--- src/rtl/pingpang_ctrl_if.sv ---
// pingpang_ctrl_if: producer/consumer handshake and bank-steering signals of the ping-pong controller
interface pingpang_ctrl_if #(parameter int AW = 4);
  logic          in_valid, in_ready, wr_en, wr_bank;
  logic          rd_en, rd_bank, out_ready, out_valid, out_last;
  logic [AW-1:0] wr_addr, rd_addr;
  logic [1:0]    bank_full;
  modport master (
    output in_valid, out_ready,
    input  in_ready, wr_en, wr_addr, wr_bank, rd_en, rd_addr, rd_bank, out_valid, out_last, bank_full
  );
  modport slave (
    input  in_valid, out_ready,
    output in_ready, wr_en, wr_addr, wr_bank, rd_en, rd_addr, rd_bank, out_valid, out_last, bank_full
  );
endinterface

--- src/rtl/pingpang_ctrl.sv ---
// pingpang_ctrl: steers a write stream into two banks and drains full banks in fill order
module pingpang_ctrl #(
  parameter int DEPTH = 16,
  parameter int AW    = 4
) (
  input logic           clk,
  input logic           rst,
  pingpang_ctrl_if.slave bus
);
  typedef enum logic {IDLE, DRAIN} state_t;
  localparam logic [AW-1:0] LAST = AW'(DEPTH - 1);
  state_t        r_state;
  logic [AW-1:0] r_wr_cnt, r_rd_cnt;
  logic          r_wr_bank, r_rd_bank, r_out_valid, r_out_last;
  logic [1:0]    r_full, w_set, w_clr;
  logic          w_in_ready, w_wr_en, w_rd_en, w_wr_wrap, w_rd_wrap;
  always_comb begin
    w_in_ready = ~r_full[r_wr_bank];
    w_wr_en    = bus.in_valid & w_in_ready;
    w_rd_en    = (r_state == DRAIN) & bus.out_ready;
    w_wr_wrap  = w_wr_en & (r_wr_cnt == LAST);
    w_rd_wrap  = w_rd_en & (r_rd_cnt == LAST);
    w_set      = w_wr_wrap ? (r_wr_bank ? 2'b10 : 2'b01) : 2'b00;
    w_clr      = w_rd_wrap ? (r_rd_bank ? 2'b10 : 2'b01) : 2'b00;
  end
  always_ff @(posedge clk) begin
    if (rst) begin
      r_state     <= IDLE;
      r_wr_cnt    <= '0;
      r_rd_cnt    <= '0;
      r_wr_bank   <= 1'b0;
      r_rd_bank   <= 1'b0;
      r_full      <= 2'b00;
      r_out_valid <= 1'b0;
      r_out_last  <= 1'b0;
    end else begin
      r_full      <= (r_full & ~w_clr) | w_set;
      r_out_valid <= w_rd_en;
      r_out_last  <= w_rd_wrap;
      if (w_wr_en) begin
        r_wr_cnt <= w_wr_wrap ? '0 : r_wr_cnt + 1'b1;
        if (w_wr_wrap) r_wr_bank <= ~r_wr_bank;
      end
      if (r_state == IDLE) begin
        if (r_full[r_rd_bank]) begin
          r_state  <= DRAIN;
          r_rd_cnt <= '0;
        end
      end else if (w_rd_en) begin
        r_rd_cnt <= w_rd_wrap ? '0 : r_rd_cnt + 1'b1;
        if (w_rd_wrap) begin
          r_rd_bank <= ~r_rd_bank;
          r_state   <= IDLE;
        end
      end
    end
  end
  assign bus.in_ready  = w_in_ready;
  assign bus.wr_en     = w_wr_en;
  assign bus.wr_addr   = r_wr_cnt;
  assign bus.wr_bank   = r_wr_bank;
  assign bus.rd_en     = w_rd_en;
  assign bus.rd_addr   = r_rd_cnt;
  assign bus.rd_bank   = r_rd_bank;
  assign bus.out_valid = r_out_valid;
  assign bus.out_last  = r_out_last;
  assign bus.bank_full = r_full;
endmodule
--- src/flat_wrapper.sv ---
// flat-port wrapper written by rule: the top's interface ports become plain ports
module pingpang_ctrl_flat 
#(
  parameter int DEPTH = 16,
  parameter int AW    = 4
)
  (clk, rst, bus_in_valid, bus_out_ready, bus_in_ready, bus_wr_en, bus_wr_addr, bus_wr_bank, bus_rd_en, bus_rd_addr, bus_rd_bank, bus_out_valid, bus_out_last, bus_bank_full);
  pingpang_ctrl_if #(.AW(AW)) bus_i ();
  input logic clk;
  input logic rst;
  input wire logic [$bits(bus_i.in_valid)-1:0] bus_in_valid;
  input wire logic [$bits(bus_i.out_ready)-1:0] bus_out_ready;
  output wire logic [$bits(bus_i.in_ready)-1:0] bus_in_ready;
  output wire logic [$bits(bus_i.wr_en)-1:0] bus_wr_en;
  output wire logic [$bits(bus_i.wr_addr)-1:0] bus_wr_addr;
  output wire logic [$bits(bus_i.wr_bank)-1:0] bus_wr_bank;
  output wire logic [$bits(bus_i.rd_en)-1:0] bus_rd_en;
  output wire logic [$bits(bus_i.rd_addr)-1:0] bus_rd_addr;
  output wire logic [$bits(bus_i.rd_bank)-1:0] bus_rd_bank;
  output wire logic [$bits(bus_i.out_valid)-1:0] bus_out_valid;
  output wire logic [$bits(bus_i.out_last)-1:0] bus_out_last;
  output wire logic [$bits(bus_i.bank_full)-1:0] bus_bank_full;
  assign bus_i.in_valid = bus_in_valid;
  assign bus_i.out_ready = bus_out_ready;
  assign bus_in_ready = bus_i.in_ready;
  assign bus_wr_en = bus_i.wr_en;
  assign bus_wr_addr = bus_i.wr_addr;
  assign bus_wr_bank = bus_i.wr_bank;
  assign bus_rd_en = bus_i.rd_en;
  assign bus_rd_addr = bus_i.rd_addr;
  assign bus_rd_bank = bus_i.rd_bank;
  assign bus_out_valid = bus_i.out_valid;
  assign bus_out_last = bus_i.out_last;
  assign bus_bank_full = bus_i.bank_full;
  pingpang_ctrl #(.DEPTH(DEPTH), .AW(AW)) u_core (.clk(clk), .rst(rst), .bus(bus_i));
endmodule
--- config.mk ---
export PLATFORM = ihp-sg13g2
export DESIGN_NAME = pingpang_ctrl_flat
export DESIGN_NICKNAME = d
export VERILOG_FILES = /design/src/rtl/pingpang_ctrl_if.sv /design/src/rtl/pingpang_ctrl.sv /design/src/flat_wrapper.sv
export SDC_FILE = /design/constraint.sdc
export NUM_CORES = 1
export LEC_CHECK = 0
export ABC_AREA = 1
export BUFFER_PORTS_ARGS = -buffer_cell sg13g2_buf_1
export CAP_MARGIN = 30
export CORE_AREA = 20 20 83 86
export DETAILED_ROUTE_END_ITERATION = 8
export DIE_AREA = 0 0 103 106
export GPL_ROUTABILITY_DRIVEN = 0
export SYNTH_ARGS = -nofsm -noshare
export SYNTH_HDL_FRONTEND = slang
export SYNTH_SLANG_ARGS = --single-unit
--- constraint.sdc ---
create_clock -name clk -period 1.1 [get_ports clk]
set_input_delay 0 -clock clk [delete_from_list [all_inputs] [get_ports clk]]
set_output_delay 0 -clock clk [all_outputs]
set_load 0.005 [all_outputs]
# After elaboration in Yosys (flattened, before gate mapping)
# Index checks and enable logic that the tools add are counted.
[classes]
reduce_logical = 4
order_cmp = 2
bitwise = 10
n_eq_ne = 3
n_addsub = 2
n_mux = 17
[op_table]
columns = ["cell", "n"]
rows = [
  ["4-bit two-way mux", 5],
  ["4-bit by 1-bit adder with 4-bit output, second input constant", 2],
  ["4-bit == test, second input constant", 2],
  ["1-bit two-way mux", 8],
  ["2-bit two-way mux", 4],
  ["1-bit AND", 4],
  ["1-bit by 2-bit < comparator with 1-bit output, second input constant", 2],
  ["2-bit AND reduction", 2],
  ["1-bit NOT", 3],
  ["3-bit AND reduction", 1],
  ["2-bit AND", 1],
  ["2-bit != test, second input constant", 1],
  ["2-bit NOT", 1],
  ["2-bit OR", 1],
  ["2-bit nonzero test", 1],
]
[totals]
register_bits = 15
in_bits = 4
output_inout_bits = 17
elab_cells = 46

# Longest topological paths before layout
# Gate-level depths: netlist of run 1.
[depth]
ltp_word = 7
depth_mapped = 7
depth_no_buf = 7

# Worst setup path before layout of run 1
# OpenSTA, ideal clock, no wires.
[synth_path]
path_type = "flip-flop to flip-flop"
from = "register u_core.r_wr_bank, in the netlist u_core.bus.wr_bank"
to = "register u_core.r_full[0], in the netlist u_core.bus.bank_full[0]"
path_buffers = 0
setup_ns = 0.126
path_stages_with_launch = 7
required_time_ns = 0.974
synth_period_minus_slack_ns = 0.787
setup_slack_ns = 0.313
arrival_time_ns = 0.661
path_cell_list = "dfrbpq_1 -> inv_4 -> nand2_2 -> nand3_1 -> inv_2 -> nand3_1 -> a21oi_1"
[synth_via]
elab_chain_len = 7
word_cells_on_any_way = 8
cone_classes = "4 x mux; 4 x bitwise"
[synth_rtl]
columns = ["element", "line_no", "rtl"]
rows = [
  ["start: declaration", "pingpang_ctrl.sv:14", "logic r_wr_bank, r_rd_bank, r_out_valid, r_out_last;"],
  ["start signal: assignment", "pingpang_ctrl.sv:42", "if (w_wr_wrap) r_wr_bank <= ~r_wr_bank;"],
  ["1-bit two-way mux (not written as such) (2 in series)", "pingpang_ctrl.sv:18", "w_in_ready = ~r_full[r_wr_bank];"],
  ["1-bit NOT", "pingpang_ctrl.sv:18", ""],
  ["1-bit AND", "pingpang_ctrl.sv:19", "w_wr_en = bus.in_valid & w_in_ready;"],
  ["net bus_wr_en", "flat_wrapper.sv:14", "output wire logic [$bits(bus_i.wr_en)-1:0] bus_wr_en;"],
  ["1-bit AND", "pingpang_ctrl.sv:21", "w_wr_wrap = w_wr_en & (r_wr_cnt == LAST);"],
  ["2-bit two-way mux", "pingpang_ctrl.sv:23", "w_set = w_wr_wrap ? (r_wr_bank ? 2'b10 : 2'b01) : 2'b00;"],
  ["2-bit OR", "pingpang_ctrl.sv:37", "r_full <= (r_full & ~w_clr) | w_set;"],
  ["end signal: assignment", "pingpang_ctrl.sv:37", ""],
  ["end: declaration", "pingpang_ctrl.sv:15", "logic [1:0] r_full, w_set, w_clr;"],
]
# The timed path passes the listed nets, and every way through them passes these cells. The select of a mux whose other input is x is not followed.
# A chain may end at the register's enable or synchronous reset.

# Worst setup path in the final report of run 1
[layout_path]
from = "register u_core.r_wr_bank, in the netlist u_core.bus.wr_bank"
to = "register u_core.r_wr_cnt[1], in the netlist u_core.bus.wr_addr[1]"
[layout_via]
elab_chain_len = 6
[layout_rtl]
columns = ["element", "line_no", "rtl"]
rows = [
  ["1-bit two-way mux (not written as such) * (2 in series)", "pingpang_ctrl.sv:18", ""],
  ["1-bit NOT *", "pingpang_ctrl.sv:18", ""],
  ["1-bit AND *", "pingpang_ctrl.sv:19", ""],
  ["1-bit AND", "pingpang_ctrl.sv:21", ""],
  ["4-bit two-way mux", "pingpang_ctrl.sv:41", "r_wr_cnt <= w_wr_wrap ? '0 : r_wr_cnt + 1'b1;"],
  ["end signal: assignment", "pingpang_ctrl.sv:41", ""],
  ["end: declaration", "pingpang_ctrl.sv:13", "logic [AW-1:0] r_wr_cnt, r_rd_cnt;"],
]
# Every way passes the cells marked *; elsewhere a longest branch is shown, timed or not. The select of a mux whose other input is x is not followed.

==> results by group, run 1 <==
Status
  – Status: finished clean

Critical path
  – Max FO, Critical Path: 5
  – CP arrival: approximately 0.96 ns
  – R2r setup slk: roughly 0.19 ns
  – Crit end category: register
  – CP Buf/Inv Count: 1
  – Worst Path Required: 1.15 ns
  – CP cell instances: inv_4, nand2_2, nand3_1, nor2b_1, nor2_1, nor3_1
  – Slowest cell on crit path: dfrbpq_1
  – CP Class: register to register
  – Max incr delay on CP: 0.25 ns
  – Crit start category: register
  – Cell family with most CP delay: simple AND/OR/NAND/NOR gates

CTS
  – Post-CTS Hold Buffers: 0
  – CTS Sinks: 15
  – Inserted Clock Buffers: 5
  – Max Buffers Root-to-Sink: 2
  – CTS H-tree lvls: 2
  – CTS clk-pin slew, worst paths: approximately 0.050 ns
  – Root buffer cell: buf_2
  – TritonCTS clock tree: built
  – Total of cells resized after clock tree synthesis: 0
  – Skew-Pair Late Insertion Delay: ~0.18 ns
  – Post-CTS setup buffer count: 0

Floorplan
  – N_taps: 0
  – Die height: 106 um
  – Initial Util: a little over a third
  – Die ar.: about 11000 um2
  – Core area: 3770 um2
  – Row cnt: 16
  – Io pins: 21
  – Die X: 103 um

GRT
  – First-pass GRT wire length: between 4000 and 5000 um
  – Vias in the first global route: 679
  – Initial antenna violation count: 0
  – All-layer global routing usage: 3.53%
  – Grt total ovfl: 0
  – Largest net degree at the start of global routing: 9

Logic synthesis
  – Count leader, synth: nand2_1
  – Commonest cells post-synth: 19 x nand2_1, 15 x dfrbpq_1, 11 x a21oi_1, 9 x nand3_1
  – Synthesized flop and latch total: 15
  – Ranking of synthesized cells by area: dfrbpq_1 55%, nand2_1 10%, a21oi_1 7.5%
  – Post-Syn Area: 1330 um2
  – Top_reg_cell synth: dfrbpq_1
  – Seq/Total Area, Yosys: 55.2%
  – Syn Inst Count: 88
  – Top-area cell type share of the netlist area: 55.2%
  – Post-synth top area cell: dfrbpq_1
  – Avg Cell Area, Syn: 15.1 um2
  – Ys Warns: 1
  – Unique masters post-synth: 18

Timing
  – Period Utilization, post-route: 82.9%
  – Endpoints failing hold: 0
  – Min cycle time layout: about 0.91 ns
  – Rel. slew slack: 93.3%
  – Post-route setup TNS: 0 ns
  – Final slew viol count: 0
  – Worst-Margin Slew: 0.167 ns
  – RSZ-0062 raised after global routing: false
  – Final count of negative-setup-slack endpoints: 0
  – Slack of the critical path: 0.188 ns
  – Hold_ws: 0.0213 ns
  – Max-fanout violation count: 0
  – Final setup skew: 0.00188 ns
  – Fmax: 1100 MHz

Pwr
  – Comb pwr share: 2.9%
  – Tot Pwr: ~1 mW
  – P_sw: 0.143 mW
  – Seq pwr share: around three quarters
  – PD cells: approximately 610 nW/um2
  – Leak Pwr: 136 nW
  – Peak VDD IR: 5.43 mV
  – Sw frac: 14.5%
  – Int Pwr: 0.843 mW
  – Fraction of power consumed by the clock network: 21.6%

Finish
  – Layout Utilization: 43.2%
  – Layout area overhead: 22.3%
  – Ant diodes: 0
  – Final #Nets: 133
  – Final cell count without fillers: 128
  – Post-route design area: 1630 um2
  – Layout cell share with drive strength beyond 1: 7.81%

Placement
  – Port buffer count: 20
  – Dpl ws: 0.202 ns
  – Placed Instance Area: 1580 um2
  – DP Cell Count: 122
  – Post-DP HPWL: 1920 um

Worst hold path
  – Worst min path class: input pin to register

Detailed routing
  – DRC Markers: 0
  – Routed WL per cell: 18.8 um
  – Drt first pass iters: 4
  – Routed Antenna Nets: 0
  – DRT iter0 DRCs: 29
  – Detailed-route vias per instance: 4.91
  – Routed wire length: 2400 um
  – Vias post-DR: 629

Flow run
  – Maxcap violations: 0
==> worst paths after layout <==
check / from / to / cells past startpoint
hold reg to reg: u_core.bus.rd_addr[3] / u_core.bus.rd_addr[3] / 2
hold / removal: rst / u_core.bus.rd_addr[2] / 2
setup / recovery: u_core.bus.wr_bank / u_core.bus.wr_addr[1] / 6
setup reg to reg: u_core.bus.wr_bank / u_core.bus.wr_addr[1] / 6
==> state kept, by name, summed over array words and instances, names as in the netlist <==
name                  count
u_core.bus.rd_addr        4
u_core.bus.bank_full      2
u_core.bus.wr_addr        4
u_core.bus.wr_bank        1
u_core.r_state            1
u_core.bus.out_valid      1
u_core.bus.out_last       1
u_core.bus.rd_bank        1
==> power by group through the flow <==
stage                     clock (mW)  combinational [mW]  sequential (mW)
after detailed placement           0              0.0285            0.756
final                          0.213              0.0286            0.745
after global routing           0.245              0.0335            0.744
after global placement             0              0.0278            0.755
after floorplan                    0              0.0173            0.755
after CTS                      0.223              0.0286            0.744
==> placed cells by master (no fill, tap or decap), drive strengths merged, types with 2 or more instances in the layout <==
cell type and n:
inv 11, nor3 4, nand3 9, tiehi 15
o21ai 2, nor2b 3, dfrbpq 15, nand2b 2
buf 26, a21oi 11, nand2 20, nor2 9
==> kinds of logic after synthesis <==
| group | count (synthesis) | share of synthesized area [%] |
|---|---|---|
| simple gates | 47 | 29.2 |
| xor+xnor | 1 | 1.09 |
| buf+inv | 11 | 5.18 |
| flops | 15 | 55.2 |
| compound gates | 13 | 8.86 |
| other cells | 1 | 0.545 |
==> area by class of cell <==
type | count | area (um2)
tie | 15 | 109
clock buffer | 5 | 45.4
inverter | 10 | 61.7
clock inverter | 1 | 5.44
multi-input combinational | 61 | 521
sequential | 15 | 735
fill | 252 | 2140
timing repair buffer | 21 | 152
==> metal layers <==
layer | track usage, % | wire length (um)
Metal2 | 8.41 | 1220
Metal3 | 6.02 | 1160
Metal4 | 0 | 27
Metal5 | 0 | 0
Power figures use the tool's default switching activity.
==> inputs of run 2 (changes only) <==
clock period = 0.8 ns   (was 1.1 ns; I/O delays follow)
==> run 2 against run 1 <==
  * The flow now finishes with violations (negative setup slack)
  * Sequential power rose by 37%
  * Flip-flop and latch count did not move
  * Non-clock buffer count rose by 27
  * Clock power rose by 37%
  * Sequential share of layout area fell by 6.5 points
  * Fmax rose by 5.3%
  * Combinational power rose by 88%
  * Critical path depth rose by 1
  * Hold slack improved by 0.011 ns
  * Utilization rose by 7.9 points
  * Register-to-register slack got worse by 0.25 ns
  * Global-route usage rose by 0.37 points
  * Critical path type unchanged
  * Largest cell class unchanged
==> results by group, run 2 (same netlist as run 1, synthesis figures left out) <==
Placement
  – Port buffer count: 20
  – Placed Instance Area: ~1700 um2
  – DP Cell Count: 139
  – Post-DP HPWL: 2140 um

Critical path
  – Reg2reg end: u_core.bus.wr_bank
  – Crit end category: register
  – RR Startpoint: u_core.bus.wr_bank
  – R2r setup slk: -0.07 ns
  – FF-to-FF path depth: 7
  – Slowest cell on crit path: dfrbpq_2
  – CP arrival: 0.93 ns
  – CP Class: register to register
  – Crit start category: register
  – CP cell instances: inv_4, nand2_2, nand3_1, inv_2, nand2_1, nand2_1, a21oi_1
  – Max incr delay on CP: between 0.2 and 0.25 ns
  – Most frequent CP cell: nand2_1
  – Worst Path Required: 0.86 ns
  – Max FO, Critical Path: 5

Timing
  – Final slew viol count: 0
  – Fmax: approximately 1200 MHz
  – Endpoints failing hold: 0
  – RSZ-0062 raised after global routing: true
  – Hold_ws: between 0.03 and 0.04 ns
  – Min cycle time layout: 0.866 ns
  – Final count of negative-setup-slack endpoints: 8
  – Final setup skew: ~0.0053 ns
  – Max-fanout violation count: 0
  – Slack of the critical path: -0.0665 ns
  – Period Utilization, post-route: 108%
  – Rel. slew slack: between 90 and 100%
  – Worst-Margin Slew: approximately 0.22 ns

Status
  – Status: complete, but fails checks
  – Failing checks: negative setup slack

Floorplan
  – Io pins: 21
  – Core area: 3770 um2
  – Die ar.: 10900 um2
  – N_taps: 0
  – Initial Util: 35.3%
  – Row cnt: 16
  – Die height: between 100 and 150 um
  – Die X: 103 um

GRT
  – All-layer global routing usage: 3.89%
  – First-pass GRT wire length: approximately 4500 um
  – Largest net degree at the start of global routing: 9
  – Vias in the first global route: ~740
  – Grt total ovfl: 0
  – Initial antenna violation count: 0

Finish
  – Fill count: between 200 and 250
  – Layout cell share with drive strength beyond 1: 24.5%
  – Post-route design area: 1930 um2
  – Final #Nets: 160
  – Most common cell after layout, fill and taps aside: buf_1
  – Most frequent cells in the layout: 45 x buf_1, 15 x tiehi, 10 x nand2_2, 10 x nand2_1, 10 x dfrbpq_1
  – Final cell count without fillers: 155
  – Ant diodes: 0
  – Layout area overhead: 44.7%

Detailed routing
  – Vias post-DR: 742
  – Routed WL per cell: 18.7 um
  – Routed wire length: 2910 um
  – DRC Markers: 0
  – Drt first pass iters: 4
  – Detailed-route vias per instance: 4.79
  – Routed Antenna Nets: 0
  – DRT iter0 DRCs: 20

Worst hold path
  – Worst Hold Path Cells: 2
  – Worst min path class: input pin to register
  – Hold_sp: rst
  – WHS Endpoint: u_core.bus.wr_addr[2]

CTS
  – Inserted Clock Buffers: 5
  – CTS clk-pin slew, worst paths: 0.05 ns
  – CTS Sinks: 15
  – Post-CTS Hold Buffers: 0
  – Max Buffers Root-to-Sink: 2
  – TritonCTS clock tree: built
  – Root buffer cell: buf_2
  – CTS H-tree lvls: 2
  – Skew-Pair Late Insertion Delay: ~0.18 ns

Pwr
  – Leak Pwr: 119 nW
  – Peak VDD IR: 7.59 mV
  – PD cells: 710 nW/um2

Flow run
  – Maxcap violations: 0
-- run 2: cell types whose count changed in the layout (fill, tap and decap cells not counted), moves of 2 or more --
cell and delta:
nand2_2 +9, dfrbpq_2 +5, a21oi_1 -6, buf_1 +24, buf_2 +3, inv_2 +2, nor3_1 -2, nor3_2 +2
dfrbpq_1 -5, a21oi_2 +6, inv_1 -2, nand2_1 -9
-- run 2: how the worst max path moves through the flow --
stage | to | cells after the start | start | slack, ns
floorplan | u_core.bus.bank_full[0] | 6 | u_core.bus.wr_bank | 0.01
global placement | u_core.bus.bank_full[0] | 6 | u_core.bus.wr_bank | -0.003
detailed placement | u_core.bus.wr_bank | 6 | u_core.bus.wr_bank | -0.05
CTS | bus_wr_en | 6 | u_core.bus.wr_bank | -0.04
global route | bus_wr_en | 6 | u_core.bus.wr_bank | -0.14
finish | u_core.bus.wr_bank | 7 | u_core.bus.wr_bank | -0.07
-- run 2: critical path, delay by kind of cell, from the launching register on --
kind                   cells  cell delay (ns)
DFF                        1             0.21
and+or+nand+nor            4             0.35
buffers and inverters      2             0.11
AOI/OAI and AO/OA          1             0.07
-- run 2: final cells by class --
type                            instances  area [um2]  area share, %
Clock buffer                            5        45.4           2.35
Clock inverter                          1        5.44          0.282
Inverter                               10        65.3           3.39
Multi-Input combinational cell         61         604           31.4
Sequential cell                        15         744           38.6
Tie cell                               15         109           5.65
Timing Repair Buffer                   48         354           18.4
-- run 2: metrics by stage --
stage	setup slack (ns)	total power, mW	utilization, %	setup TNS [ns]
after floorplan	0.0125	1.06	-	0
after global placement	-0.00261	1.08	45.1	-0.00519
after detailed placement	-0.0503	1.08	45.1	-0.150
after CTS	-0.0429	1.38	46.7	-0.106
after global routing	-0.138	1.42	51.1	-1.06
final	-0.0665	1.37	51.1	-0.293
-- run 2: repair_timing --
action                                  CTS  global route
hold endpoints to repair                  0             0
gates cloned                              0             0
pin swaps                                 1            10
endpoints found under the setup margin    7            14
resized for setup                         2            26
setup buffers                             1             9
-- run 2: power breakdown --
group	internal (mW)	total [mW]	switching, mW
Combinational	0.0189	0.0538	0.0348
Sequential	1.02	1.02	0.00220
Clock	0.127	0.292	0.164
Total	1.17	1.37	0.201
-- run 2: routing by layer --
metal / part of all wire [%] / GRT usage [%] / wire length [um] / vias up
Metal1: - / - / - / 414
Metal2: 55 / 10.0 / 1590 / 324
Metal3: 45 / 6.12 / 1300 / 4
Metal4: 0.52 / 0 / 15 / 0
Metal5: 0 / 0 / 0 / -
==> inputs of run 3 (changes only) <==
MAX_ROUTING_LAYER = Metal4   (was not set)
==> run 3 against run 2 <==
  * The flow still finishes with violations (negative setup slack)
  * Register-to-register slack about the same
  * Fmax down 0.16%
  * Flip-flop and latch count unchanged
  * Sequential share of layout area stayed put
  * Sequential power hardly changed
  * Design area unchanged
  * Total power up 0.20%
  * Combinational power about the same
  * Critical path depth unchanged
  * First-iteration DRC count decreased by 10%
  * Routed wire length increased by 0.14%
  * Clock-buffer cell count unchanged
==> results by group, run 3 (same netlist as run 1, synthesis figures left out) <==
Pwr
  – Peak VDD IR: 7.58 mV
  – P_sw: 0.204 mW
  – Seq pwr share: 74.6%
  – Int Pwr: 1.17 mW
  – Tot Pwr: 1.37 mW
  – Sw frac: roughly 15%
  – PD cells: 711 nW/um2
  – Fraction of power consumed by the clock network: 21.5%
  – Leak Pwr: approximately 120 nW
  – Comb pwr share: between 3 and 4%

Timing
  – RSZ-0062 raised after global routing: true
  – Rel. slew slack: 91.2%
  – Worst-Margin Slew: around 0.22 ns
  – Slack of the critical path: -0.0678 ns
  – Fmax: around 1200 MHz
  – Endpoints failing hold: 0
  – Period Utilization, post-route: 108%
  – Final slew viol count: 0
  – Final setup skew: 0.00544 ns
  – Max-fanout violation count: 0
  – Final count of negative-setup-slack endpoints: 8
  – Min cycle time layout: 0.868 ns

Critical path
  – Max FO, Critical Path: 5
  – Slowest cell on crit path: dfrbpq_2
  – Max incr delay on CP: 0.22 ns
  – CP arrival: ~0.93 ns
  – CP cell instances: inv_4, nand2_2, nand3_1, inv_2, nand2_1, nand2_1, a21oi_1
  – Crit start category: register
  – Reg2reg end: u_core.bus.wr_bank
  – FF-to-FF path depth: 7
  – R2r setup slk: -0.07 ns
  – CP Class: register to register
  – Most frequent CP cell: nand2_1
  – Crit end category: register
  – Worst Path Required: 0.87 ns
  – RR Startpoint: u_core.bus.wr_bank

Finish
  – Final #Nets: 160
  – Ant diodes: 0
  – Layout area overhead: 44.7%
  – Layout cell share with drive strength beyond 1: 24.5%
  – Most common cell after layout, fill and taps aside: buf_1
  – Most frequent cells in the layout: 45 x buf_1, 15 x tiehi, 10 x nand2_2, 10 x nand2_1, 10 x dfrbpq_1

Detailed routing
  – Routed WL per cell: 18.8 um
  – Vias post-DR: 740
  – Routed wire length: 2910 um
  – Routed Antenna Nets: 0
  – Detailed-route vias per instance: 4.77
  – DRC Markers: 0
  – Drt first pass iters: 4
  – DRT iter0 DRCs: 18

Worst hold path
  – Worst Hold Path Cells: 2
  – Hold_sp: rst
  – Worst min path class: input pin to register
  – WHS Endpoint: u_core.bus.wr_addr[2]

GRT
  – Largest net degree at the start of global routing: 9
  – All-layer global routing usage: about 5.5%
  – Grt total ovfl: 0
  – Vias in the first global route: 753
  – First-pass GRT wire length: 4510 um
  – Initial antenna violation count: 0

Flow run
  – Maxcap violations: 0

CTS
  – Root buffer cell: buf_2
  – Inserted Clock Buffers: 5
  – CTS clk-pin slew, worst paths: 0.05 ns
  – CTS Sinks: 15
  – CTS H-tree lvls: 2
  – Max Buffers Root-to-Sink: 2
  – Skew-Pair Late Insertion Delay: 0.18 ns
  – TritonCTS clock tree: built

Placement
  – Dpl ws: -0.0503 ns
  – Port buffer count: 20
  – Post-DP HPWL: 2140 um

Floorplan
  – Core area: between 3000 and 4000 um2
  – Die X: 103 um
  – Die height: 106 um
  – Row cnt: 16
  – Initial Util: 35.3%
  – Die ar.: 10900 um2
  – N_taps: 0
  – Io pins: 21

Status
  – Failing checks: negative setup slack
  – Status: complete, but fails checks
run 3: power by group through the flow:
stage | combinational, mW | clock [mW] | sequential, mW
floorplan | 0.0238 | 0 | 1.04
global placement | 0.0446 | 0 | 1.04
detailed placement | 0.0457 | 0 | 1.04
CTS | 0.0466 | 0.308 | 1.02
global route | 0.0618 | 0.337 | 1.02
finish | 0.0537 | 0.295 | 1.02
run 3: final cells by class:
| class | count | area, um2 |
|---|---|---|
| multi-input cells | 61 | 604 |
| clock buffers | 5 | 45.4 |
| fillers | 238 | 1850 |
| flip-flops and latches | 15 | 744 |
| inverters | 10 | 65.3 |
| repair buffers | 48 | 354 |
| tie cells | 15 | 109 |
| clock inverters | 1 | 5.44 |
run 3: per-layer routing:
| layer | wire length, um | up-vias | global-route usage, % |
|---|---|---|---|
| Metal1 | - | 414 | - |
| Metal5 | 0 | - | - |
| Metal3 | 1300 | 4 | 6.16 |
| Metal4 | 15 | 0 | 0 |
| Metal2 | 1600 | 322 | 9.98 |
run 3: critical path, delay by kind of cell, from the launching register on:
family | cells | cell delay [ns]
AOI/OAI and AO/OA | 1 | 0.07
DFF | 1 | 0.22
and+or+nand+nor | 4 | 0.35
buffers and inverters | 2 | 0.11
run 3: worst max path at each step:
| stage | start | to | cells after the start |
|---|---|---|---|
| 2_1_floorplan | u_core.bus.wr_bank | u_core.bus.bank_full[0] | 6 |
| 3_3_place_gp | u_core.bus.wr_bank | u_core.bus.bank_full[0] | 6 |
| 3_5_place_dp | u_core.bus.wr_bank | u_core.bus.wr_bank | 6 |
| 4_1_cts | u_core.bus.wr_bank | bus_wr_en | 6 |
| 5_1_grt | u_core.bus.wr_bank | bus_wr_en | 6 |
| 6_report | u_core.bus.wr_bank | u_core.bus.wr_bank | 7 |
run 3: through the flow:
stage	hold WS (ns)	instances	utilization, %	cell area (um2)	TNS, ns
after CTS	0.00877	146	46.7	1760	-0.106
final	0.0334	155	51.1	1930	-0.307
after floorplan	0.0587	102	-	1430	0
after global routing	0.0248	155	51.1	1930	-1.06
after detailed placement	0.211	139	45.1	1700	-0.150
after global placement	0.203	139	45.1	1700	-0.00519
run 3: timing repair:
action                                  in CTS  in global routing
endpoints found under the setup margin       7                 14
gates resized for setup                      2                 26
hold buffers                                 0                  0
setup buffers                                1                  9
pin swaps                                    1                 10
